[src/rtl/mips_ctrl_pkg.sv]
// Shared encodings for the multi-cycle MIPS control path:
// opcodes, FSM states and datapath mux/ALU selects.
package mips_ctrl_pkg;

    localparam logic [5:0] OP_RTYPE = 6'b000000;
    localparam logic [5:0] OP_J     = 6'b000010;
    localparam logic [5:0] OP_BEQ   = 6'b000100;
    localparam logic [5:0] OP_ADDI  = 6'b001000;
    localparam logic [5:0] OP_LW    = 6'b100011;
    localparam logic [5:0] OP_SW    = 6'b101011;

    typedef enum logic [3:0] {
        S_FETCH    = 4'd0,
        S_DECODE   = 4'd1,
        S_MEMADR   = 4'd2,
        S_MEMREAD  = 4'd3,
        S_MEMWB    = 4'd4,
        S_MEMWRITE = 4'd5,
        S_EXECUTE  = 4'd6,
        S_ALUWB    = 4'd7,
        S_BRANCH   = 4'd8,
        S_ADDIEXEC = 4'd9,
        S_ADDIWB   = 4'd10,
        S_JUMP     = 4'd11
    } state_e;

    localparam logic [1:0] ALU_ADD   = 2'b00;
    localparam logic [1:0] ALU_SUB   = 2'b01;
    localparam logic [1:0] ALU_FUNCT = 2'b10;

    localparam logic [1:0] SRCB_B      = 2'b00;
    localparam logic [1:0] SRCB_FOUR   = 2'b01;
    localparam logic [1:0] SRCB_IMM    = 2'b10;
    localparam logic [1:0] SRCB_IMM_SH = 2'b11;

    localparam logic [1:0] PC_ALU    = 2'b00;
    localparam logic [1:0] PC_ALUOUT = 2'b01;
    localparam logic [1:0] PC_JUMP   = 2'b10;

    function automatic logic is_mem_state(input state_e s);
        return (s == S_FETCH) || (s == S_MEMREAD) || (s == S_MEMWRITE);
    endfunction

endpackage

[src/rtl/mc_wait_timer.sv]
// Saturating count of consecutive stalled memory cycles with a
// sticky timeout flag; the access itself is never abandoned.
module mc_wait_timer
    import mips_ctrl_pkg::*;
#(
    parameter int MAX_WAIT = 15
) (
    input  logic clk,
    input  logic rst,
    input  logic mem_state_i,
    input  logic mem_ready_i,
    output logic timeout_o
);

    localparam logic [7:0] MAX_W = 8'(MAX_WAIT);

    logic [7:0] cnt_q, cnt_d;
    logic       to_q, to_d;
    logic       stall;

    assign stall = mem_state_i && !mem_ready_i;

    always_comb begin
        cnt_d = 8'd0;
        if (stall) begin
            cnt_d = (cnt_q == 8'hFF) ? cnt_q : cnt_q + 8'd1;
        end
        // a ready cycle never increments, so it can never raise the flag
        to_d = to_q || (stall && (cnt_d == MAX_W));
    end

    always_ff @(posedge clk or negedge rst) begin
        if (!rst) begin
            cnt_q <= 8'd0;
            to_q  <= 1'b0;
        end else begin
            cnt_q <= cnt_d;
            to_q  <= to_d;
        end
    end

    assign timeout_o = to_q;

endmodule

[src/rtl/multicycle_controller.sv]
// Main control FSM of the multi-cycle MIPS core: sequences the shared
// memory, ALU and holding registers for lw/sw/R-type/beq/addi/j.
module multicycle_controller
    import mips_ctrl_pkg::*;
#(
    parameter int MAX_WAIT = 15
) (
    input  logic       clk,
    input  logic       rst,
    input  logic [5:0] opcode,
    input  logic       mem_ready,
    output logic       pc_write,
    output logic       branch,
    output logic       iord,
    output logic       mem_read,
    output logic       mem_write,
    output logic       ir_write,
    output logic       reg_write,
    output logic       reg_dst,
    output logic       mem_to_reg,
    output logic       alu_src_a,
    output logic [1:0] alu_src_b,
    output logic [1:0] alu_op,
    output logic [1:0] pc_src,
    output logic       illegal_op,
    output logic       mem_timeout,
    output logic [3:0] state_dbg
);

    state_e state_q, state_d;

    always_ff @(posedge clk or negedge rst) begin
        if (!rst) state_q <= S_FETCH;
        else      state_q <= state_d;
    end

    always_comb begin
        state_d    = state_q;
        pc_write   = 1'b0;
        branch     = 1'b0;
        iord       = 1'b0;
        mem_read   = 1'b0;
        mem_write  = 1'b0;
        ir_write   = 1'b0;
        reg_write  = 1'b0;
        reg_dst    = 1'b0;
        mem_to_reg = 1'b0;
        alu_src_a  = 1'b0;
        alu_src_b  = SRCB_B;
        alu_op     = ALU_ADD;
        pc_src     = PC_ALU;
        illegal_op = 1'b0;
        unique case (state_q)
            S_FETCH: begin
                mem_read  = 1'b1;
                alu_src_b = SRCB_FOUR;
                ir_write  = mem_ready;
                pc_write  = mem_ready;
                if (mem_ready) state_d = S_DECODE;
            end
            S_DECODE: begin
                alu_src_b = SRCB_IMM_SH;
                case (opcode)
                    OP_LW, OP_SW: state_d = S_MEMADR;
                    OP_RTYPE:     state_d = S_EXECUTE;
                    OP_BEQ:       state_d = S_BRANCH;
                    OP_ADDI:      state_d = S_ADDIEXEC;
                    OP_J:         state_d = S_JUMP;
                    default: begin
                        state_d    = S_FETCH;
                        illegal_op = 1'b1;
                    end
                endcase
            end
            S_MEMADR: begin
                alu_src_a = 1'b1;
                alu_src_b = SRCB_IMM;
                state_d   = (opcode == OP_LW) ? S_MEMREAD : S_MEMWRITE;
            end
            S_MEMREAD: begin
                mem_read = 1'b1;
                iord     = 1'b1;
                if (mem_ready) state_d = S_MEMWB;
            end
            S_MEMWB: begin
                reg_write  = 1'b1;
                mem_to_reg = 1'b1;
                state_d    = S_FETCH;
            end
            S_MEMWRITE: begin
                mem_write = 1'b1;
                iord      = 1'b1;
                if (mem_ready) state_d = S_FETCH;
            end
            S_EXECUTE: begin
                alu_src_a = 1'b1;
                alu_op    = ALU_FUNCT;
                state_d   = S_ALUWB;
            end
            S_ALUWB: begin
                reg_write = 1'b1;
                reg_dst   = 1'b1;
                state_d   = S_FETCH;
            end
            S_BRANCH: begin
                alu_src_a = 1'b1;
                alu_op    = ALU_SUB;
                branch    = 1'b1;
                pc_src    = PC_ALUOUT;
                state_d   = S_FETCH;
            end
            S_ADDIEXEC: begin
                alu_src_a = 1'b1;
                alu_src_b = SRCB_IMM;
                state_d   = S_ADDIWB;
            end
            S_ADDIWB: begin
                reg_write = 1'b1;
                state_d   = S_FETCH;
            end
            S_JUMP: begin
                pc_write = 1'b1;
                pc_src   = PC_JUMP;
                state_d  = S_FETCH;
            end
            default: state_d = S_FETCH;
        endcase
        // outputs are held quiet for the whole reset assertion
        if (!rst) begin
            pc_write   = 1'b0;
            ir_write   = 1'b0;
            mem_read   = 1'b0;
            alu_src_b  = SRCB_B;
            illegal_op = 1'b0;
        end
    end

    mc_wait_timer #(
        .MAX_WAIT(MAX_WAIT)
    ) u_wait (
        .clk        (clk),
        .rst        (rst),
        .mem_state_i(is_mem_state(state_q)),
        .mem_ready_i(mem_ready),
        .timeout_o  (mem_timeout)
    );

    assign state_dbg = state_q;

endmodule

[config.mk]
export PLATFORM = ihp-sg13g2
export DESIGN_NAME = multicycle_controller
export DESIGN_NICKNAME = d
export VERILOG_FILES = /design/src/rtl/mips_ctrl_pkg.sv /design/src/rtl/mc_wait_timer.sv /design/src/rtl/multicycle_controller.sv
export SDC_FILE = /design/constraint.sdc
export NUM_CORES = 1
export LEC_CHECK = 0
export BUFFER_PORTS_ARGS = -buffer_cell sg13g2_buf_2
export CAP_MARGIN = 20
export CORE_AREA = 20 20 83 86
export CTS_CLUSTER_SIZE = 5
export DETAILED_ROUTE_END_ITERATION = 6
export DIE_AREA = 0 0 103 106
export PLACE_DENSITY = 0.68
export SLEW_MARGIN = 15
export SYNTH_ARGS = -nofsm -noshare
export SYNTH_HDL_FRONTEND = slang
export SYNTH_SLANG_ARGS = --single-unit
[constraint.sdc]
create_clock -name clk -period 2.5 [get_ports clk]
set_clock_uncertainty 0.15 [all_clocks]
set_input_delay 0.375 -clock clk [delete_from_list [all_inputs] [get_ports clk]]
set_output_delay 0.375 -clock clk [all_outputs]
set_load 0.02 [all_outputs]
==> Yosys cells after proc, flatten, opt, wreduce, memory -nomap -nowiden <==
Index checks and enable logic that the tools add are counted.
{ "word_totals": {"reg_bits": 13, "latchBits": 0, "mem_bits_rw": 0, "romBits": 0, "mem_count": 0} }
{ "op_classes": {"n_addsub": 1, "multipliers": 0, "n_div": 0, "magnitude_cmp": 0, "eq_ne": 21, "shift": 0, "mux": 28, "bitwise": 0, "n_reduce_logical": 16} }
{ "ops": {"columns": ["cell", "count"], "rows": [
  ["4-bit case mux with 7 select lines", 1],
  ["4-bit case mux with 5 select lines", 1],
  ["4-bit by 3-bit == test with 1-bit output, second input constant", 4],
  ["4-bit == test, second input constant", 4],
  ["8-bit two-way mux", 2],
  ["1-bit two-way mux", 15],
  ["6-bit == test, second input constant", 2],
  ["4-bit two-way mux", 3],
  ["8-bit by 1-bit adder with 8-bit output, second input constant", 1],
  ["4-bit by 2-bit == test with 1-bit output, second input constant", 2],
  ["8-bit by 4-bit == test with 1-bit output, second input constant", 1],
  ["8-bit == test, second input constant", 1],
  ["2-bit case mux with 2 select lines", 2],
  ["2-bit OR reduction", 4],
  ["6-bit by 2-bit == test with 1-bit output, second input constant", 1],
  ["6-bit by 3-bit == test with 1-bit output, second input constant", 1],
  ["6-bit by 4-bit == test with 1-bit output, second input constant", 1],
  ["6-bit logical NOT", 1],
  ["2-bit != test, second input constant", 3],
  ["2-bit case mux with 3 select lines", 1],
  ["6-bit OR reduction", 1],
  ["4-bit by 1-bit == test with 1-bit output, second input constant", 1],
  ["4-bit logical NOT", 1],
  ["4-bit OR reduction", 1],
  ["8 further kinds", 11]
]} }

==> Depth between registers and ports, before layout <==
Gate-level depths: netlist of run 1.
{ "depth": {"word_depth": 8, "mapped_depth": 5} }

==> Modules after synthesis <==
Synthesis of run 1 repeated with hierarchy kept, for this count alone.
{ "hier_totals": {"hier_cells": 132, "area_unflattened_um2": 1877.8} }
{ "by_module_without_submodules": {"columns": ["mod", "instances", "cells_each", "area_per_inst_um2"], "rows": [
  ["multicycle_controller", 1, 85, 1075.9],
  ["mc_wait_timer", 1, 47, 801.9]
]} }

==> Least setup slack after synthesis of run 1 <==
Ideal clock, no wire load.
{ "synth_path": {"path_kind": "input port to output port", "start": "input rst", "end": "output pc_write", "arrival_time_ns": 1.016, "slack_ns": 0.959, "stages": 4, "path_buffers": 0, "path_cell_list": "nand2b_1 > nand2b_1 > nor3_1 > a21o_1"} }
{ "synth_between": {"elab_chain_len": 1} }
{ "synth_rtl": {"columns": ["element", "line", "rtl"], "rows": [
  ["start, declared", "multicycle_controller.sv:9", "input logic rst,"],
  ["1-bit two-way mux", "multicycle_controller.sv:129", "if (!rst) begin"],
  ["end, declared", "multicycle_controller.sv:12", "output logic pc_write,"]
]} }
Every way passes these cells.

==> Final worst setup path of run 1 <==
{ "layout_path": {"start": "register state_q[1], in the netlist state_dbg[1]", "end": "output alu_src_b[1]"} }
{ "layout_between": {"elab_chain_len": 4} }
{ "layout_rtl": {"columns": ["element", "line", "rtl"], "rows": [
  ["start, declared", "multicycle_controller.sv:30", "state_e state_q, state_d;"],
  ["start signal, assigned", "multicycle_controller.sv:34", "else state_q <= state_d;"],
  ["4-bit == test / 4-bit by 2-bit == test with 1-bit output (equally long branches)", "multicycle_controller.sv:53", "unique case (state_q)"],
  ["2-bit OR reduction (no line)", null, null],
  ["2-bit case mux with 3 select lines (*)", "multicycle_controller.sv:53", null],
  ["2-bit two-way mux (*)", "multicycle_controller.sv:129", null],
  ["end, declared", "multicycle_controller.sv:22", "output logic [1:0] alu_src_b,"]
]} }
Every way passes the cells marked *; elsewhere a longest branch is shown, timed or not.

==> impl_metrics.toml, run 1 <==
[status]
status = "completed"

[clock_tree]
cts_tree = "done"
cts_root_buf = "buf_2"
clock_path_buffers = 2
cts_sinks = 13
cts.htree.levels = 1
cts_buffers = 3
cts_setup_buffers = 0
clkLatencyLatePin_ns = 0.17
path_clk_slew_ns = 0.07
cts_hold_buf = 0
post_cts_resized = 0

[critical_path]
cp_max_fo = 7
arrival_ns = 1.09
required_ns = 1.98
path_class = "reg2out"
cp-start-kind = "flop"
reg2reg_slack_ns = 1.15
crit_path_end_kind = "output port"
r2r_cells = 6
regToRegStartpoint = "state_dbg[1]"
r2r-end = "u_wait.cnt_q[6]"

[power]
power_density_nw_per_um2 = 362
vdd_ir_drop_max_v = 0.00287
p_leak_nw = 118
p_total_uw = 726

[timing]
tns_ns = 0
drv_fanout = 0
rsz0062_at_grt = "false"
hold_viol = 0
tightest_slew_ns = 0.222
period_share = 0.646
slew-limit-headroom = 0.912
min_period_ns = 1.62
finalSetupViolCount = 0
finalMaxSlewViolations = 0
clock.fmax_mhz = 619

[logic_synthesis]
synthCells = 123
ys_warn_count = 1
ys_top_cells_by_area = "dfrbpq_1, o21ai_1, nor2_1, nand2b_1, a21oi_1"
synth_compound_area_frac = 0.172
syn_nets = 132
yosys_register_bits = 13
synth_xor_area_frac = 0.0503
ys.flop_type = "dfrbpq_1"
synth_top_area_cell = "dfrbpq_1"
synth_comb_area_leader = "simple AND/OR/NAND/NOR gates"
seq_area_frac_synth = 0.368
muxShareOfSynthArea = 0.0105
yosys.area.top_type_share = 0.368
yosysMostFrequentCell = "nor2_1"
synth_cell_types = 29
synth_common_cells = "nor2_1, dfrbpq_1, o21ai_1"
synthSimpleGateAreaFrac = 0.339
syn_avg_cell_area_um2 = 14.1
netlist_area_um2 = 1730

[global_route]
grt_max_degree = 9
gr-usage-all-layers = 0.0488
grt_pass1_vias = 965
antenna_found_initial = 0
grt_overflow = 0
grt_pass1_wl_um = 5940

[hold_path]
hold_path_end = "u_wait.timeout_o"
hold-path-cell-count = 1
min_from = "u_wait.timeout_o"
hp-class = "reg2reg"

[die]
start_util = 0.459
placementRows = 16
io_pins = 31
dieArea_um2 = 10900
tapCellCount = 0
core_um2 = 3770
die_h_um = 106
die_w_um = 103

[place]
place_congestion = 0.550
hpwlAfterDp_um = 3110
dp_cells = 153
port_buffers = 30
place_area_um2 = 1970

[detailed_routing]
drtIter0Drc = 59
drt-wirelength-per-cell_um = 24.4
via_count = 985
wl_um = 3840
viasPerCell = 6.27
drcViolationCount = 0
firstDrtPassIters = 6
ant_nets = 0

[finish]
diodes = 0
areaGrowthSynthToFinish_pct = 15.6
final_cell_count_no_fill = 157
final_nets = 167
final_util = 0.531
postLayoutCellArea_um2 = 2000
layout-drive-gt1-share = 0.229

[job]
cap_violations = 0
## worst max-delay path, cell delays in order (launching register included)
cell      delay, ns
dfrbpq_1       0.27
buf_1          0.15
buf_1          0.17
nand2_1        0.13
a21oi_1        0.09
buf_2          0.12
## stage by stage
step | setup WS [ns] | hold slack [ns]
global route | 0.763 | 0.163
detailed placement | 0.885 | 0.130
floorplan | 0.959 | 0.155
finish | 0.884 | 0.149
CTS | 0.883 | 0.151
global placement | 0.931 | 0.125
## final cells by class
cell class                      count  area [um^2]
Fill cell                         231         1770
Multi-Input combinational cell     99          991
Sequential cell                    13          637
Timing Repair Buffer               36          316
Clock buffer                        3         27.2
Inverter                            5         27.2
Clock inverter                      1         5.44
## cell families after synthesis
| group | count (synthesis) |
|---|---|
| AO/OA/AOI/OAI | 30 |
| flip-flops | 13 |
| buffers and inverters | 11 |
| XOR/XNOR | 6 |
| AND/OR/NAND/NOR | 62 |
| multiplexers | 1 |
## routing by layer
layer	up-vias	routed length [um]	GRT usage
Metal5	-	0	0
Metal4	0	134	0
Metal3	28	1600	0.0708
Metal2	442	2110	0.134
Metal1	515	-	-
## worst max-delay path by stage
| stage | end | depth (start not counted) | startpoint |
|---|---|---|---|
| floorplan | pc_write | 4 | rst |
| finish | alu_src_b[1] | 5 | state_dbg[1] |
| global route | alu_src_b[1] | 5 | state_dbg[1] |
| CTS | alu_src_b[1] | 5 | state_dbg[1] |
| detailed placement | pc_write | 6 | rst |
| global placement | illegal_op | 6 | opcode[5] |
## sequential cells by signal, summed over array words and instances (netlist names)
signal and count:
state_dbg 4, u_wait.cnt_q 8, u_wait.timeout_o 1
## cell usage in the layout, fill, tap and decap left out, drive strengths merged
cell type / instances
nand2b: 10
xor2: 4
nand2: 6
nor3: 6
nor4: 4
and2: 3
a21oi: 8
nand4: 4
buf: 39
o21ai: 13
or4: 3
xnor2: 2
or2: 2
dfrbpq: 13
nor2b: 1
a22oi: 4
nor2: 14
nand3: 4
mux2: 1
and3: 1
nand3b: 1
a21o: 5
and4: 3
inv: 6
## power breakdown
| part | switching, mW | total, mW | internal, mW |
|---|---|---|---|
| combinational | 0.187 | 0.312 | 0.125 |
| sequential | 0.0272 | 0.348 | 0.320 |
| clock | 0.0408 | 0.0662 | 0.0253 |
| total | 0.255 | 0.726 | 0.470 |
No activity file was read; power rests on OpenSTA's default activity.
==> inputs of run 2 (changes only) <==
Clock period 2.5 ns to 1.5 ns, I/O delays scaled along.
==> impl_metrics.toml, run 2 (same netlist as run 1, synthesis figures left out) <==
[status]
status = "completed"

[critical_path]
r2r-end = "u_wait.cnt_q[6]"
cp_common_cell = "buf_2"
reg2reg_slack_ns = 0.25
cp-start-kind = "flop"
slowest_stage = "dfrbpq_2"
cpPeakStageDelay_ns = 0.24
arrival_ns = 1.03
crit_path_end_kind = "output port"
path_class = "reg2out"
regToRegStartpoint = "state_dbg[2]"
r2r_cells = 5
critPathBufInv = 2
cp_max_fo = 7
cp_top_family = "simple AND/OR/NAND/NOR gates"
crit_path_cell_trace = "buf_2 -> or2_1 -> nor3_1 -> a21o_1 -> buf_2"
required_ns = 1.12

[finish]
final_cell_mix = "buf_2, nor2_1, o21ai_1, dfrbpq_1, nand2b_1"
areaGrowthSynthToFinish_pct = 16.9
final_nets = 169
layout-drive-gt1-share = 0.252
fill_cells = 230
largest_reg_flops = 8
diodes = 0
largest-register = "u_wait.cnt_q"
multiInputGateArea_um2 = 991
final_common_cell = "buf_2"
seqCellArea_um2 = 640

[timing]
hold_viol = 0
clock.fmax_mhz = 713
slew-limit-headroom = 0.911
rsz0062_at_grt = "true"
tns_ns = 0
finalMaxSlewViolations = 0
tightest_slew_ns = 0.223
min_period_ns = 1.40
drv_fanout = 0
whs_ns = 0.138
finalSetupViolCount = 0
period_share = 0.935

[clock_tree]
cts_setup_buffers = 0
cts_buffers = 3
path_clk_slew_ns = 0.08
cts.htree.levels = 1
cts_hold_buf = 0
clkLatencyLatePin_ns = 0.18
cts_tree = "done"
clock_path_buffers = 2
cts_root_buf = "buf_2"
cts_sinks = 13

[global_route]
grt_pass1_wl_um = 6390
gr-usage-all-layers = 0.0519
antenna_found_initial = 0
grt_overflow = 0
grt_max_degree = 9
grt_pass1_vias = 1013

[die]
die_w_um = 103
start_util = 0.459
dieArea_um2 = 10900
core_um2 = 3770
die_h_um = 106
io_pins = 31
tapCellCount = 0
placementRows = 16

[power]
p_comb_frac = 0.431
vdd_ir_drop_max_v = 0.00255
sw_frac_of_total = 0.354
p_leak_nw = 116
p_switching_uw = 435
p_total_mw = 1.23
power_frac_clock = 0.093
power_density_nw_per_um2 = 607
p_int_uw = 794
seqPwrFrac = 0.476

[detailed_routing]
viasPerCell = 6.21
ant_nets = 0
drtIter0Drc = 110
wl_um = 3810
drt-wirelength-per-cell_um = 23.9
via_count = 988
drcViolationCount = 0
firstDrtPassIters = 6

[job]
cap_violations = 0

[hold_path]
hold_path_end = "state_dbg[3]"
min_from = "opcode[4]"
hold-path-cell-count = 3
hp-class = "in2reg"

[place]
place_congestion = 0.550
hpwlAfterDp_um = 3160
port_buffers = 30
run 2: power groups by stage:
stage               Sequential, mW  Clock, mW  Combinational, mW
global route                 0.591      0.130              0.585
global placement             0.592          0              0.524
CTS                          0.581      0.118              0.533
floorplan                    0.592          0              0.370
detailed placement           0.592          0              0.530
finish                       0.585      0.114              0.530
run 2: how the worst max path moves through the flow:
stage | depth (start not counted) | start | slack, ns | end
2_1_floorplan | 4 | state_dbg[1] | 0.17 | pc_write
3_3_place_gp | 5 | state_dbg[2] | 0.23 | u_wait.cnt_q[6]
3_5_place_dp | 5 | state_dbg[2] | 0.20 | u_wait.cnt_q[6]
4_1_cts | 5 | state_dbg[2] | 0.06 | pc_write
5_1_grt | 5 | state_dbg[2] | -0.002 | pc_write
6_report | 5 | state_dbg[0] | 0.1 | pc_write
run 2: repair_timing:
item                                    in CTS  in global routing
resized for setup                            0                  2
endpoints found under the setup margin       0                  2
hold endpoints to repair                     0                  0
run 2: metrics by stage:
stage | cells | worst slack, ns | util | area [um^2]
detailed placement | 155 | 0.204 | 0.527 | 1990
CTS | 159 | 0.0553 | 0.536 | 2020
global route | 159 | -0.00218 | 0.537 | 2020
global placement | 155 | 0.232 | 0.527 | 1990
finish | 159 | 0.0981 | 0.537 | 2020
floorplan | 123 | 0.174 | - | 1730
run 2: area by class of cell:
class | count | share of cell area
Clock buffer | 3 | 0.0134
Clock inverter | 1 | 0.00269
Inverter | 5 | 0.0134
Multi-Input combinational cell | 99 | 0.489
Sequential cell | 13 | 0.316
Timing Repair Buffer | 38 | 0.165
run 2: layer usage:
metal	up-vias	global-route usage	wire, um
Metal2	447	0.143	2070
Metal4	0	0	117
Metal3	22	0.0750	1620
Metal5	-	0	0
Metal1	519	-	-
run 2: worst min-delay path, cell delays in order:
cell and delay [ns]:
buf_2 0.07, or4_1 0.08, a21oi_1 0.05
==> inputs of run 3 (changes only) <==
Settings changed: CORE_AREA 20 20 83 86 to 25 25 88 91, DIE_AREA 0 0 103 106 to 0 0 113 116.
==> impl_metrics.toml, run 3 (same netlist as run 1, synthesis figures left out) <==
[clock_tree]
clkLatencyLatePin_ns = 0.17
cts_root_buf = "buf_2"
cts.htree.levels = 1
clock_path_buffers = 2
cts_hold_buf = 0
cts_sinks = 13
path_clk_slew_ns = 0.08
cts_tree = "done"
cts_setup_buffers = 0
cts_buffers = 3

[detailed_routing]
firstDrtPassIters = 4
wl_metal4_um = 41
wl_um = 3930
wl_metal3_um = 1700
drcViolationCount = 0
metal2_length_um = 2180
viasPerCell = 6.24
ant_nets = 0
drtIter0Drc = 69
via_count = 992
drt-wirelength-per-cell_um = 24.7

[finish]
seqCellArea_um2 = 642
final_common_cell = "buf_2"
largest-register = "u_wait.cnt_q"
final_cell_mix = "buf_2, nor2_1, o21ai_1, nand2b_1, dfrbpq_1"
layout-drive-gt1-share = 0.270
diodes = 0
postLayoutCellArea_um2 = 2040
final_nets = 169
multiInputGateArea_um2 = 998
areaGrowthSynthToFinish_pct = 17.5
fill_cells = 235
largest_reg_flops = 8
final_cell_count_no_fill = 159

[place]
place_area_um2 = 1990
hpwlAfterDp_um = 3270
port_buffers = 30
dp_cells = 155
place_congestion = 0.530

[timing]
min_period_ns = 1.38
tns_ns = 0
rsz0062_at_grt = "false"
drv_fanout = 0
tightest_slew_ns = 0.208
period_share = 0.921
hold_viol = 0
whs_ns = 0.142
slew-limit-headroom = 0.917
finalMaxSlewViolations = 0
clock.fmax_mhz = 724
finalSetupViolCount = 0

[power]
p_leak_nw = 134
vdd_ir_drop_max_v = 0.00287
power_density_nw_per_um2 = 609

[die]
core_um2 = 4010
die_h_um = 116
io_pins = 31
die_w_um = 113
placementRows = 17
dieArea_um2 = 13100
start_util = 0.432
tapCellCount = 0

[critical_path]
cpPeakStageDelay_ns = 0.25
crit_path_end_kind = "output port"
required_ns = 1.12
cp_max_fo = 8
cp_common_cell = "nand2b_1"
slowest_stage = "dfrbpq_2"
arrival_ns = 1.01
crit_path_cell_trace = "nand2b_1 -> nand2b_1 -> nor4_1 -> buf_2"
cp_top_family = "simple AND/OR/NAND/NOR gates"
critPathBufInv = 1
path_class = "reg2out"
cp-start-kind = "flop"

[hold_path]
hp-class = "in2reg"

[global_route]
grt_pass1_wl_um = 6260
grt_max_degree = 9
grt_pass1_vias = 976
antenna_found_initial = 0
grt_overflow = 0
gr-usage-all-layers = 0.0421

[status]
status = "completed"

[job]
cap_violations = 0
-- run 3: changes by cell type in the layout (fill, tap and decap cells not counted) --
cell,previous run,this run
dfrbpq_1,11,10
inv_2,0,1
inv_1,6,5
dfrbpq_2,2,3
nor3_1,6,5
nor3_2,0,1
-- run 3: tightest hold or removal path: cells and delay by family --
kind	cells	cell delay [ns]
buf+inv	1	0.07
compound gates	1	0.05
simple gates	1	0.08
-- run 3: report_power, final --
| group | switching (mW) | internal, mW |
|---|---|---|
| combinational | 0.318 | 0.217 |
| sequential | 0.0539 | 0.539 |
| clock | 0.0707 | 0.0423 |
| total | 0.442 | 0.798 |
-- run 3: final cells by class --
class,count,area share
sequential,13,0.316
clock inverter,1,0.00267
clock buffer,3,0.0134
multi-input combinational,99,0.490
inverter,5,0.0143
timing repair buffer,38,0.164
-- run 3: stage by stage --
stage               power [mW]  setup WS, ns  utilization
floorplan                0.962         0.174            -
global placement          1.12         0.236        0.496
detailed placement        1.13         0.218        0.496
CTS                       1.23        0.0540        0.504
global route              1.31        0.0204        0.508
finish                    1.24         0.118        0.508
-- run 3: timing repair --
item,in CTS,in global routing
endpoints found under the hold margin,0,0
endpoints found under the setup margin,0,7
gates resized for setup,0,5
-- run 3: metal layers --
layer,part of all wire,vias up,GRT usage
Metal5,0,-,0
Metal3,0.43,20,0.0669
Metal1,-,519,-
Metal4,0.010,0,0
Metal2,0.56,453,0.105
-- run 3: path summary, 6_finish.rpt --
path	startpoint	endpoint	slack, ns	cells after the start
min in group asynchronous	rst	state_dbg[2]	0.31	2
hold reg to reg	u_wait.timeout_o	u_wait.timeout_o	0.15	1
hold / removal	opcode[4]	state_dbg[3]	0.14	3
setup / recovery	state_dbg[2]	illegal_op	0.12	4
setup reg to reg	u_wait.cnt_q[0]	u_wait.cnt_q[1]	0.24	4
max in group asynchronous	rst	u_wait.cnt_q[0]	0.63	3
